File: src/rtl/muldiv_pkg.sv
// Shared types and constants for the iterative 8-bit multiply/divide unit.
package muldiv_pkg;

    typedef enum logic [1:0] {
        IDLE  = 2'd0,
        CALC  = 2'd1,
        WR_LO = 2'd2,
        WR_HI = 2'd3
    } state_t;

    localparam logic       OP_MUL      = 1'b0;
    localparam logic       OP_DIV      = 1'b1;
    localparam int         CALC_CYCLES = 8;
    localparam logic [7:0] DIV0_QUO    = 8'hFF;

endpackage

File: src/rtl/muldiv_step.sv
// One iteration of the shared multiply/divide datapath, purely combinational.
// MUL: right-shifting shift-add; the low half of acc holds the remaining
//      multiplier bits, so acc_i[0] is the multiplier bit for this step.
// DIV: restoring division; the next dividend bit (MSB-first) is bit_i and
//      the 9-bit partial remainder is {rem_i, bit_i}.
module muldiv_step
    import muldiv_pkg::*;
#(
    parameter int W = 8
) (
    input  logic           op_i,
    input  logic [2*W-1:0] acc_i,
    input  logic [W-1:0]   rem_i,
    input  logic [W-1:0]   a_i,
    input  logic [W-1:0]   b_i,
    input  logic           bit_i,
    output logic [2*W-1:0] acc_o,
    output logic [W-1:0]   rem_o,
    output logic           qbit_o
);

    logic [W:0] sum;
    logic [W:0] part;
    logic       ge;

    // Single step: the op not selected passes its state through untouched.
    always_comb begin
        acc_o  = acc_i;
        rem_o  = rem_i;
        qbit_o = 1'b0;
        sum    = {1'b0, acc_i[2*W-1:W]} + (acc_i[0] ? {1'b0, a_i} : '0);
        part   = {rem_i, bit_i};
        ge     = (part >= {1'b0, b_i});
        if (op_i == OP_MUL) begin
            // carry lands in the top bit, the consumed multiplier bit drops out
            acc_o = {sum, acc_i[W-1:1]};
        end else if (ge) begin
            // restored remainder is always below the divisor, so W bits suffice;
            // a zero divisor always subtracts, giving all-ones quotient and rem = A
            rem_o  = W'(part - {1'b0, b_i});
            qbit_o = 1'b1;
        end else begin
            rem_o  = part[W-1:0];
        end
    end

endmodule

File: src/rtl/muldiv_unit.sv
// Iterative 8-bit unsigned multiply/divide unit. Captures operands on start,
// iterates for CALC_CYCLES cycles, then writes the low/quotient result to
// dst and the high/remainder result to dst+1 (wrapping) on two cycles.
module muldiv_unit
    import muldiv_pkg::*;
#(
    parameter int pw = 3,
    parameter int W  = 8
) (
    input  logic          clk,
    input  logic          reset,
    input  logic          start,
    input  logic          op,
    input  logic [W-1:0]  opA,
    input  logic [W-1:0]  opB,
    input  logic [pw-1:0] dst_addr,
    output logic          busy,
    output logic          done,
    output logic          wr_en,
    output logic [pw-1:0] wr_addr,
    output logic [W-1:0]  wr_dat
);

    localparam int CW = $clog2(CALC_CYCLES);
    localparam logic [CW-1:0] LAST = CW'(CALC_CYCLES - 1);

    state_t          state_q;
    logic [CW-1:0]   count_q;
    logic            op_q;
    logic [W-1:0]    a_q;
    logic [W-1:0]    b_q;
    logic [pw-1:0]   dst_q;
    logic [2*W-1:0]  acc_q;
    logic [W-1:0]    rem_q;
    logic [W-2:0]    quo_q;   // quotient bits so far; the last bit joins on the final step
    logic            busy_q;
    logic            done_q;
    logic            wr_en_q;
    logic [pw-1:0]   wr_addr_q;
    logic [W-1:0]    wr_dat_q;

    logic [2*W-1:0]  acc_d;
    logic [W-1:0]    rem_d;
    logic            qbit;
    logic [W-1:0]    quo_d;
    logic            dvd_bit;

    // Dividend bits are consumed MSB-first as the counter advances.
    assign dvd_bit = a_q[CW'(W - 1) - count_q];
    assign quo_d   = {quo_q, qbit};

    muldiv_step #(.W(W)) u_step (
        .op_i   (op_q),
        .acc_i  (acc_q),
        .rem_i  (rem_q),
        .a_i    (a_q),
        .b_i    (b_q),
        .bit_i  (dvd_bit),
        .acc_o  (acc_d),
        .rem_o  (rem_d),
        .qbit_o (qbit)
    );

    // Control FSM with registered outputs; reset abandons any pending write.
    always_ff @(posedge clk or posedge reset) begin
        if (reset) begin
            state_q   <= IDLE;
            count_q   <= '0;
            op_q      <= OP_MUL;
            a_q       <= '0;
            b_q       <= '0;
            dst_q     <= '0;
            acc_q     <= '0;
            rem_q     <= '0;
            quo_q     <= '0;
            busy_q    <= 1'b0;
            done_q    <= 1'b0;
            wr_en_q   <= 1'b0;
            wr_addr_q <= '0;
            wr_dat_q  <= '0;
        end else begin
            case (state_q)
                IDLE: begin
                    if (start) begin
                        state_q <= CALC;
                        count_q <= '0;
                        op_q    <= op;
                        a_q     <= opA;
                        b_q     <= opB;
                        dst_q   <= dst_addr;
                        // multiplier sits in the low half and shifts out LSB-first
                        acc_q   <= {{W{1'b0}}, opB};
                        rem_q   <= '0;
                        quo_q   <= '0;
                        busy_q  <= 1'b1;
                    end
                end
                CALC: begin
                    acc_q   <= acc_d;
                    rem_q   <= rem_d;
                    quo_q   <= quo_d[W-2:0];
                    count_q <= count_q + 1'b1;
                    if (count_q == LAST) begin
                        state_q   <= WR_LO;
                        count_q   <= '0;
                        wr_en_q   <= 1'b1;
                        wr_addr_q <= dst_q;
                        if (op_q == OP_MUL)
                            wr_dat_q <= acc_d[W-1:0];
                        else if (b_q == '0)
                            wr_dat_q <= DIV0_QUO;
                        else
                            wr_dat_q <= quo_d;
                    end
                end
                WR_LO: begin
                    state_q   <= WR_HI;
                    done_q    <= 1'b1;
                    wr_en_q   <= 1'b1;
                    wr_addr_q <= dst_q + pw'(1);
                    wr_dat_q  <= (op_q == OP_MUL) ? acc_q[2*W-1:W] : rem_q;
                end
                WR_HI: begin
                    state_q   <= IDLE;
                    busy_q    <= 1'b0;
                    done_q    <= 1'b0;
                    wr_en_q   <= 1'b0;
                    wr_addr_q <= '0;
                    wr_dat_q  <= '0;
                end
                default: begin
                    state_q   <= IDLE;
                    busy_q    <= 1'b0;
                    done_q    <= 1'b0;
                    wr_en_q   <= 1'b0;
                    wr_addr_q <= '0;
                    wr_dat_q  <= '0;
                end
            endcase
        end
    end

    assign busy    = busy_q;
    assign done    = done_q;
    assign wr_en   = wr_en_q;
    assign wr_addr = wr_addr_q;
    assign wr_dat  = wr_dat_q;

endmodule

File: config.mk
export PLATFORM = ihp-sg13g2
export DESIGN_NAME = muldiv_unit
export DESIGN_NICKNAME = d
export VERILOG_FILES = /design/src/rtl/muldiv_pkg.sv /design/src/rtl/muldiv_step.sv /design/src/rtl/muldiv_unit.sv
export SDC_FILE = /design/constraint.sdc
export NUM_CORES = 1
export LEC_CHECK = 0
export ABC_AREA = 1
export BUFFER_PORTS_ARGS = -buffer_cell sg13g2_buf_2
export CELL_PAD_IN_SITES_DETAIL_PLACEMENT = 2
export CELL_PAD_IN_SITES_GLOBAL_PLACEMENT = 2
export CORE_AREA = 18 18 186 189
export CTS_CLUSTER_SIZE = 4
export DETAILED_ROUTE_END_ITERATION = 8
export DIE_AREA = 0 0 204 207
export PLACE_DENSITY_LB_ADDON = 0.1
export SYNTH_ARGS = -nofsm -noshare
export SYNTH_HDL_FRONTEND = slang
export SYNTH_SLANG_ARGS = --single-unit
File: constraint.sdc
create_clock -name clk -period 3.1 [get_ports clk]
set_input_delay 0.155 -clock clk [delete_from_list [all_inputs] [get_ports clk]]
set_output_delay 0.155 -clock clk [all_outputs]
set_load 0.01 [all_outputs]
==> flow_metrics.py, run 1 <==
metrics = {
    "critical_path": {
        "crit_fanout": 8,
        "arrival_ns": 2.15,
        "critPathKind": "reg2reg",
        "endpoint_kind": "register",
        "worstSetupStartpointType": "register",
        "crit_required_ns": 3.27,
    },
    "floorplanning": {
        "dieArea_um2": 42230,
        "die_w_um": 204,
        "die_h_um": 207,
        "core-area_um2": 28500,
        "initial_core_util": 0.2437,
        "num_rows": 45,
        "pin_count": 37,
        "tap_cells": 0,
    },
    "final_layout": {
        "diodes": 0,
        "finalInstanceArea_um2": 8310,
        "final_cell_mix": "nand2_1, o21ai_1, dfrbpq_1",
        "fillers": 2051,
        "drive_gt1_frac": 0.1395,
        "regArea_um2": 3429,
        "layout.nets": 574,
        "multi_input_area_um2": 2985,
        "area_delta_synth_final_pct": 19.68,
        "final_common_cell": "nand2_1",
    },
    "global_route": {
        "grtUsageTotal": 0.05753,
        "antenna_found_initial": 0,
        "grt_pass1_vias": 3719,
        "grt_overflow": 0,
        "grt_max_degree": 17,
        "grt_pass1_wl_mm": 26.42,
    },
    "yosys": {
        "ys_types": 27,
        "synth_largest_area_cell": "dfrbpq_1",
        "synth.area.top_cells": "dfrbpq_1, o21ai_1, nand2_1, a21oi_1, inv_1",
        "synthCells": 470,
        "synth_top_area_frac": 0.4939,
        "avgSynthCellArea_um2": 14.77,
        "ys_ff_latch": 70,
        "synth.net_count": 493,
        "ys_seq_area_frac": 0.4939,
        "yosysWarnings": 1,
        "netlist_area_um2": 6944,
    },
    "clock_network": {
        "htreeDepth": 4,
        "root_buffer": "buf_8",
        "clock_latency_ns": 0.31,
        "clockBufferDepth": 2,
        "cts_buffers": 17,
        "cts.sinks": 70,
        "path_clk_slew_ns": 0.03,
        "cts_tree": "built",
        "cts_resized": 0,
    },
    "power": {
        "power_density_nw_per_um2": 552.4,
        "p_leak_nw": 1288,
        "ir_drop_v": 0.01301,
    },
    "timing": {
        "setup_viol": 0,
        "finalCriticalPeriod_ns": 1.981,
        "finalMaxSlewViolations": 0,
        "slew_headroom": 0.8615,
        "tns_ns": 0,
        "drv_fanout": 1,
        "rsz0062_at_grt": "no",
        "min_period_over_period": 0.6392,
        "hold_viol": 0,
        "timing.fmax_mhz": 504.7,
        "clock_skew_ns": 0.02504,
        "tightest_slew_ns": 0.3472,
    },
    "route": {
        "vias": 3312,
        "drc": 0,
        "wl_metal4_um": 81,
        "dr_wl_metal3_mm": 7.538,
        "wl_metal2_mm": 9.494,
        "vias_per_cell": 5.925,
        "firstDrtPassIters": 4,
        "drt-total-wl_mm": 17.11,
        "drt-initial-drc-count": 115,
        "routedWlPerCell_um": 30.62,
        "detail-route-antenna-nets": 0,
    },
    "min_path": {
        "hold_class": "in2reg",
    },
    "flow_run": {
        "drv_cap": 0,
    },
    "placed_design": {
        "gp_congestion": 0.4791,
        "placed_area_um2": 7327,
        "hpwl_mm": 13.46,
        "io_buffers": 36,
    },
    "run_status": {
        "status": "complete, but fails checks",
        "violations": "max-fanout violations",
    },
}
routing by layer:
layer   track usage  vias up  share of wire
Metal3      0.09128        4           0.44
Metal4    0.0009689        0         0.0047
Metal5            0        -              0
Metal2       0.1445     1539           0.55
Metal1            -     1769              -
per-stage QoR:
stage | hold slack (ns) | setup WS, ns | power [W] | instances | util
CTS | 0.004441 | 1.117 | 0.004667 | 550 | 0.2865
global placement | 0.2746 | 1.232 | 0.003493 | 521 | 0.2571
detailed placement | 0.2794 | 1.152 | 0.003513 | 521 | 0.2571
global route | 0.01120 | 0.8689 | 0.004920 | 559 | 0.2916
floorplan | 0.2544 | 1.516 | 0.003024 | 470 | -
finish | 0.02688 | 1.119 | 0.004591 | 559 | 0.2916
state kept, by name, summed over array words and instances, names as in the netlist, 7 cells and up:
register and cells:
acc_q 16, a_q 8, b_q 8, rem_q 8, wr_dat 8, quo_q 7
timing repair:
item / in CTS / in global routing
setup buffers: 0 / 0
hold buffers: 2 / 9
hold endpoints to repair: 2 / 9
critical path, stage by stage, from the launching register on:
cell,delay (ns)
dfrbpq_1,0.29
nand2_1,0.12
nor2_1,0.10
nor2_2,0.06
nand2_2,0.04
nand2_2,0.08
nand2_2,0.05
nand2_2,0.05
nand2_2,0.05
nand2_2,0.05
nand2_2,0.05
nand2_2,0.05
nand3_1,0.07
nand3_1,0.10
nand2_2,0.06
nand2_2,0.05
nand2_2,0.04
buf_1,0.14
buf_1,0.19
a21oi_1,0.10
o21ai_1,0.06
nand2_1,0.06
synthesized netlist by cell type:
cell type	number
buf_1	17
buf_8	1
inv_8	1
inv_1	56
nor2b_2	1
a21oi_1	44
a221oi_1	1
nor2_1	22
nand2_1	80
a22oi_1	7
nand3_1	13
nand2b_1	5
nor4_1	2
nand2_2	17
dfrbpq_1	70
nor3_2	1
xnor2_1	11
nor3_1	4
o21ai_1	73
nand3b_1	2
a21o_1	6
buf_16	1
mux2_1	9
nor2b_1	20
nor2_2	2
inv_2	2
xor2_1	2
worst paths after layout:
path / start / endpoint / cells past startpoint / slack [ns]
max in group asynchronous: reset / acc_q[10] / 5 / 2.10
worst max register to register: count_q[0] / rem_q[3] / 21 / 1.12
worst min-delay path: op / op_q / 3 / 0.03
worst min register to register: quo_q[1] / quo_q[2] / 2 / 0.28
min in group asynchronous: reset / acc_q[4] / 2 / 0.22
worst max-delay path: count_q[0] / rem_q[3] / 21 / 1.12
cells by family (layout without fill, tap and decap cells):
kind of cell,Yosys count,in the layout,share of synthesized area
buffers and inverters,78,167,0.07630
AOI/OAI and AO/OA,131,131,0.1769
and+or+nand+nor,169,169,0.2023
muxes,9,9,0.02352
xor gates and xnor gates,13,13,0.02718
DFF,70,70,0.4939
power by group:
| group | total [W] | internal, W | switching (W) |
|---|---|---|---|
| logic | 0.00148 | 0.000559 | 0.000922 |
| clock network | 0.00112 | 0.000782 | 0.000340 |
| registers | 0.00199 | 0.00178 | 0.000208 |
area by class of cell:
cell class	count	share of cell area
Sequential cell	70	0.4127
Multi-Input combinational cell	322	0.3592
Timing Repair Buffer	81	0.09083
Clock buffer	17	0.09017
Inverter	59	0.04061
Clock inverter	10	0.006550
Note: power is estimated with default switching activity, not from simulation.
==> run 2: changes to the inputs <==
- clock period: 3.1 -> 1.9 ns (I/O delays scaled with it)
==> flow_metrics.py, run 2 (synthesized netlist as in run 1, its figures left out) <==
metrics = {
    "placed_design": {
        "gp_congestion": 0.4773,
        "hpwl_mm": 13.83,
        "io_buffers": 36,
    },
    "timing": {
        "tightest_slew_ns": 0.3289,
        "hold_viol": 0,
        "timing.fmax_mhz": 584.5,
        "finalCriticalPeriod_ns": 1.711,
        "min_period_over_period": 0.9004,
        "tns_ns": 0,
        "drv_fanout": 1,
        "slew_headroom": 0.8688,
        "setup_viol": 0,
        "rsz0062_at_grt": "no",
        "whs_ns": 0.02051,
        "clock_skew_ns": 0.01917,
        "finalMaxSlewViolations": 0,
    },
    "clock_network": {
        "cts.sinks": 70,
        "cts_tree": "built",
        "root_buffer": "buf_8",
        "cts_buffers": 17,
        "htreeDepth": 4,
        "path_clk_slew_ns": 0.03,
        "postCtsSetupBuffers": 0,
        "clock_latency_ns": 0.31,
        "clockBufferDepth": 2,
    },
    "critical_path": {
        "worstSetupStartpointType": "register",
        "arrival_ns": 1.87,
        "crit_required_ns": 2.06,
        "critPathKind": "reg2reg",
        "crit_fanout": 7,
        "endpoint_kind": "register",
    },
    "route": {
        "detail-route-antenna-nets": 0,
        "routedWlPerCell_um": 29.86,
        "vias": 3375,
        "drc": 0,
        "vias_per_cell": 5.890,
        "firstDrtPassIters": 4,
        "drt-initial-drc-count": 149,
        "drt-total-wl_mm": 17.11,
    },
    "power": {
        "power_density_nw_per_um2": 885.5,
        "clkPwrFrac": 0.242,
        "p_leak_nw": 1282,
        "p_sw_w": 0.002387,
        "ir_drop_v": 0.01472,
        "swShare": 0.3172,
        "intPower_w": 0.005138,
        "seq_power_share": 0.429,
        "comb_power_share": 0.330,
    },
    "run_status": {
        "violations": "max-fanout violations",
        "status": "complete, but fails checks",
    },
    "final_layout": {
        "final_cell_mix": "nand2_1, o21ai_1, dfrbpq_1",
        "fillers": 2024,
        "area_delta_synth_final_pct": 22.39,
        "layout.nets": 588,
        "drive_gt1_frac": 0.1431,
        "final_common_cell": "nand2_1",
        "largest_register": "acc_q",
        "diodes": 0,
        "regArea_um2": 3431,
        "largest_register_ffs": 16,
        "multi_input_area_um2": 2988,
    },
    "min_path": {
        "hold_class": "in2reg",
    },
    "global_route": {
        "antenna_found_initial": 0,
        "grt_overflow": 0,
        "grt_pass1_wl_mm": 26.68,
        "grt_pass1_vias": 3804,
        "grtUsageTotal": 0.05762,
        "grt_max_degree": 17,
    },
    "floorplanning": {
        "pin_count": 37,
        "die_w_um": 204,
        "num_rows": 45,
        "initial_core_util": 0.2437,
        "core-area_um2": 28500,
        "dieArea_um2": 42230,
        "tap_cells": 0,
        "die_h_um": 207,
    },
    "flow_run": {
        "drv_cap": 0,
    },
}
[run 2: cell types whose count changed in the layout (fill, tap and decap cells not counted)]
cell	change
inv_2	+1
dfrbpq_2	+1
buf_8	+1
buf_1	+6
inv_1	-1
nor2_1	-1
dfrbpq_1	-1
dlygate4sd3_1	+7
nor2_2	+1
[run 2: final timing paths]
kind / startpoint / to / slack (ns) / cells after the start
min in group asynchronous: reset / quo_q[1] / 0.29 / 3
max in group asynchronous: reset / count_q[1] / 1.27 / 4
worst min-delay path: opB[7] / b_q[7] / 0.02 / 3
worst max register to register: count_q[0] / rem_q[4] / 0.19 / 21
worst max-delay path: count_q[0] / rem_q[4] / 0.19 / 21
worst min register to register: wr_addr[1] / wr_addr[1] / 0.29 / 2
[run 2: critical path: stages (launching register included)]
cell and delay, ns:
dfrbpq_2 0.24, inv_8 0.04, nand3_1 0.04, nand2_2 0.05
nor2_2 0.06, nand2_2 0.05, nand2_2 0.05, nand2_2 0.06
nand2_2 0.04, nand2_2 0.06, nand2_2 0.04, nand2_2 0.06
nand2_2 0.04, nand3_1 0.13, nand3_1 0.08, nand2_2 0.07
nand2_2 0.04, nand2_2 0.11, buf_1 0.13, nand2_1 0.04
o21ai_1 0.05, o21ai_1 0.08
[run 2: power by group through the flow]
stage | clock network, W | registers, W | logic (W)
6_report | 0.00182 | 0.00323 | 0.00248
2_1_floorplan | 0 | 0.00315 | 0.00178
3_3_place_gp | 0 | 0.00326 | 0.00248
4_1_cts | 0.00186 | 0.00325 | 0.00255
3_5_place_dp | 0 | 0.00326 | 0.00252
5_1_grt | 0.00193 | 0.00330 | 0.00285
[run 2: metrics by stage]
step	instance area [µm²]	worst slack (ns)	utilization	std cells	power, W
after floorplan	6944	0.3761	-	470	0.004933
after global placement	7394	0.2037	0.2595	528	0.005737
after detailed placement	7394	0.1126	0.2595	528	0.005777
after CTS	8491	0.06962	0.2980	573	0.007657
after global routing	8499	0.0007248	0.2982	573	0.008078
final	8499	0.1893	0.2982	573	0.007526
[run 2: repair_timing]
action | in CTS | in global routing
gates resized for setup | 0 | 3
endpoints found under the hold margin | 18 | 0
setup endpoints to repair | 0 | 6
hold buffers | 18 | 0
[run 2: per-layer routing]
| layer | track usage | wire length, µm |
|---|---|---|
| Metal2 | 0.1455 | 9478 |
| Metal5 | 0 | 0 |
| Metal4 | 0 | 159 |
| Metal3 | 0.09152 | 7469 |
[run 2: final cells by class]
cell class | instances | share of cell area
clock buffers | 17 | 0.08817
clock inverters | 10 | 0.006405
inverters | 59 | 0.03992
multi-input cells | 322 | 0.3516
flip-flops and latches | 70 | 0.4037
repair buffers | 95 | 0.1102
==> run 3: changes to the inputs <==
==> constraint.sdc (replaced) <==
create_clock -name clk -period 1.9 [get_ports clk]
set_input_delay 0.19 -clock clk [delete_from_list [all_inputs] [get_ports clk]]
set_output_delay 0.19 -clock clk [all_outputs]
set_load 0.01 [all_outputs]
==> flow_metrics.py, run 3 (synthesized netlist as in run 1, its figures left out) <==
metrics = {
    "timing": {
        "finalMaxSlewViolations": 0,
        "setup_viol": 0,
        "finalCriticalPeriod_ns": 1.684,
        "rsz0062_at_grt": "no",
        "timing.fmax_mhz": 593.9,
        "drv_fanout": 1,
        "tightest_slew_ns": 0.3331,
        "hold_viol": 0,
        "tns_ns": 0,
        "clock_skew_ns": 0.01202,
        "min_period_over_period": 0.8862,
        "slew_headroom": 0.8672,
    },
    "global_route": {
        "grt_pass1_vias": 3798,
        "grt_pass1_wl_mm": 26.42,
        "grtUsageTotal": 0.05769,
        "grt_overflow": 0,
        "antenna_found_initial": 0,
        "grt_max_degree": 17,
    },
    "route": {
        "vias": 3296,
        "routedWlPerCell_um": 30.84,
        "detail-route-antenna-nets": 0,
        "firstDrtPassIters": 4,
        "wl_metal2_mm": 9.343,
        "drt-initial-drc-count": 77,
        "drt-total-wl_mm": 17.15,
        "drc": 0,
        "dr_wl_metal3_mm": 7.772,
        "vias_per_cell": 5.928,
        "wl_metal4_um": 29,
    },
    "critical_path": {
        "arrival_ns": 1.87,
        "crit_cells": 22,
        "crit_fanout": 7,
        "r2r-end": "wr_dat[0]",
        "rr_startpoint": "count_q[0]",
        "path_cells": "inv_8 > nand3_1 > nand2_2 > nor2_2 > nand2_2 > nand2_2 > nand2_2 > nand2_2 > nand2_2 > nand2_2 > nand2_2 > nand2_2 > nand3_1 > nand3_1 > nand2_2 > nand2_2 > nand2_2 > buf_1 > nand2_1 > nand2_1 > nand2_1 > a21oi_1",
        "crit_end": "wr_dat[0]",
        "crit_required_ns": 2.09,
        "cp_top_family": "simple AND/OR/NAND/NOR gates",
        "r2r_slack_ns": 0.22,
        "critPathBufInv": 2,
        "endpoint_kind": "register",
        "crit_slowest_cell": "dfrbpq_2",
        "startpoint": "count_q[0]",
        "critPathKind": "reg2reg",
        "r2r_cells": 22,
        "slowest_delay_ns": 0.24,
        "crit_top_cell": "nand2_2",
        "worstSetupStartpointType": "register",
    },
    "final_layout": {
        "final_common_cell": "nand2_1",
        "final_cell_mix": "nand2_1, o21ai_1, dfrbpq_1",
        "diodes": 0,
        "finalInstanceArea_um2": 8203,
        "final_cell_count_no_fill": 556,
        "largest_register_ffs": 16,
        "layout.nets": 571,
        "drive_gt1_frac": 0.1475,
        "area_delta_synth_final_pct": 18.13,
        "largest_register": "acc_q",
        "post-route-util": 0.2879,
    },
    "floorplanning": {
        "initial_core_util": 0.2437,
        "die_w_um": 204,
        "die_h_um": 207,
        "tap_cells": 0,
        "num_rows": 45,
        "core-area_um2": 28500,
        "dieArea_um2": 42230,
        "pin_count": 37,
    },
    "clock_network": {
        "cts_tree": "built",
        "root_buffer": "buf_8",
        "cts_buffers": 17,
        "path_clk_slew_ns": 0.03,
        "clock_latency_ns": 0.30,
        "htreeDepth": 4,
        "cts.sinks": 70,
        "cts_hold_buf": 0,
        "clockBufferDepth": 2,
    },
    "flow_run": {
        "drv_cap": 0,
    },
    "placed_design": {
        "io_buffers": 36,
        "placed_area_um2": 7385,
        "dp.cells": 528,
        "gp_congestion": 0.4779,
        "hpwl_mm": 13.95,
    },
    "run_status": {
        "violations": "max-fanout violations",
        "status": "complete, but fails checks",
    },
    "power": {
        "power_density_nw_per_um2": 916.8,
        "p_leak_nw": 1291,
        "ir_drop_v": 0.004976,
        "total_power_w": 0.007520,
    },
    "min_path": {
        "hold_class": "in2reg",
    },
}
## run 3: cell types whose count changed in the layout (fill, tap and decap cells not counted)
| cell | before | now |
|---|---|---|
| nor2_1 | 21 | 22 |
| inv_1 | 65 | 66 |
| nor2_2 | 3 | 2 |
| buf_2 | 37 | 38 |
| dlygate4sd3_1 | 18 | 0 |
| nand2_1 | 80 | 79 |
| nand2_2 | 17 | 18 |
| buf_4 | 0 | 1 |
| inv_2 | 3 | 2 |
| buf_8 | 2 | 1 |
## run 3: layer usage
layer / share of wire / vias up / GRT usage
Metal1: - / 1763 / -
Metal2: 0.54 / 1528 / 0.1410
Metal3: 0.45 / 5 / 0.09518
Metal4: 0.0017 / 0 / 0
Metal5: 0 / - / 0
## run 3: metrics by stage
step / worst slack, ns / hold WS, ns
after global placement: 0.1239 / 0.2786
after detailed placement: 0.08672 / 0.2801
after global routing: 0.004858 / 0.02434
after floorplan: 0.2811 / 0.2656
after CTS: 0.05287 / 0.02833
final: 0.2162 / 0.05675
## run 3: worst min path at each step
stage | start | to | cells past startpoint
finish | opA[0] | a_q[0] | 3
global route | opA[1] | a_q[1] | 3
detailed placement | quo_q[3] | quo_q[4] | 2
CTS | opA[0] | a_q[0] | 3
floorplan | acc_q[6] | acc_q[6] | 2
global placement | quo_q[3] | quo_q[4] | 2
## run 3: repair_timing
item | CTS | global route
endpoints found under the setup margin | 0 | 8
setup buffers | 0 | 1
gates resized for setup | 0 | 3
## run 3: worst min-delay path: cells and delay by family
kind,cells,cell delay (ns)
buffers and inverters,1,0.06
AND/OR/NAND/NOR,1,0.04
AO/OA/AOI/OAI,1,0.04
## run 3: layout make-up
class                   count  area, µm²
inverters                  59      337.5
flip-flops and latches     70       3431
clock buffers              17      749.3
repair buffers             78      642.3
multi-input cells         322       2988
clock inverters            10      54.43
fillers                  2056      20290
## run 3: where the power goes
| part | switching (W) | internal (W) |
|---|---|---|
| Clock | 0.000562 | 0.00128 |
| Combinational | 0.00152 | 0.000928 |
| Sequential | 0.000335 | 0.00290 |
| Total | 0.00241 | 0.00511 |
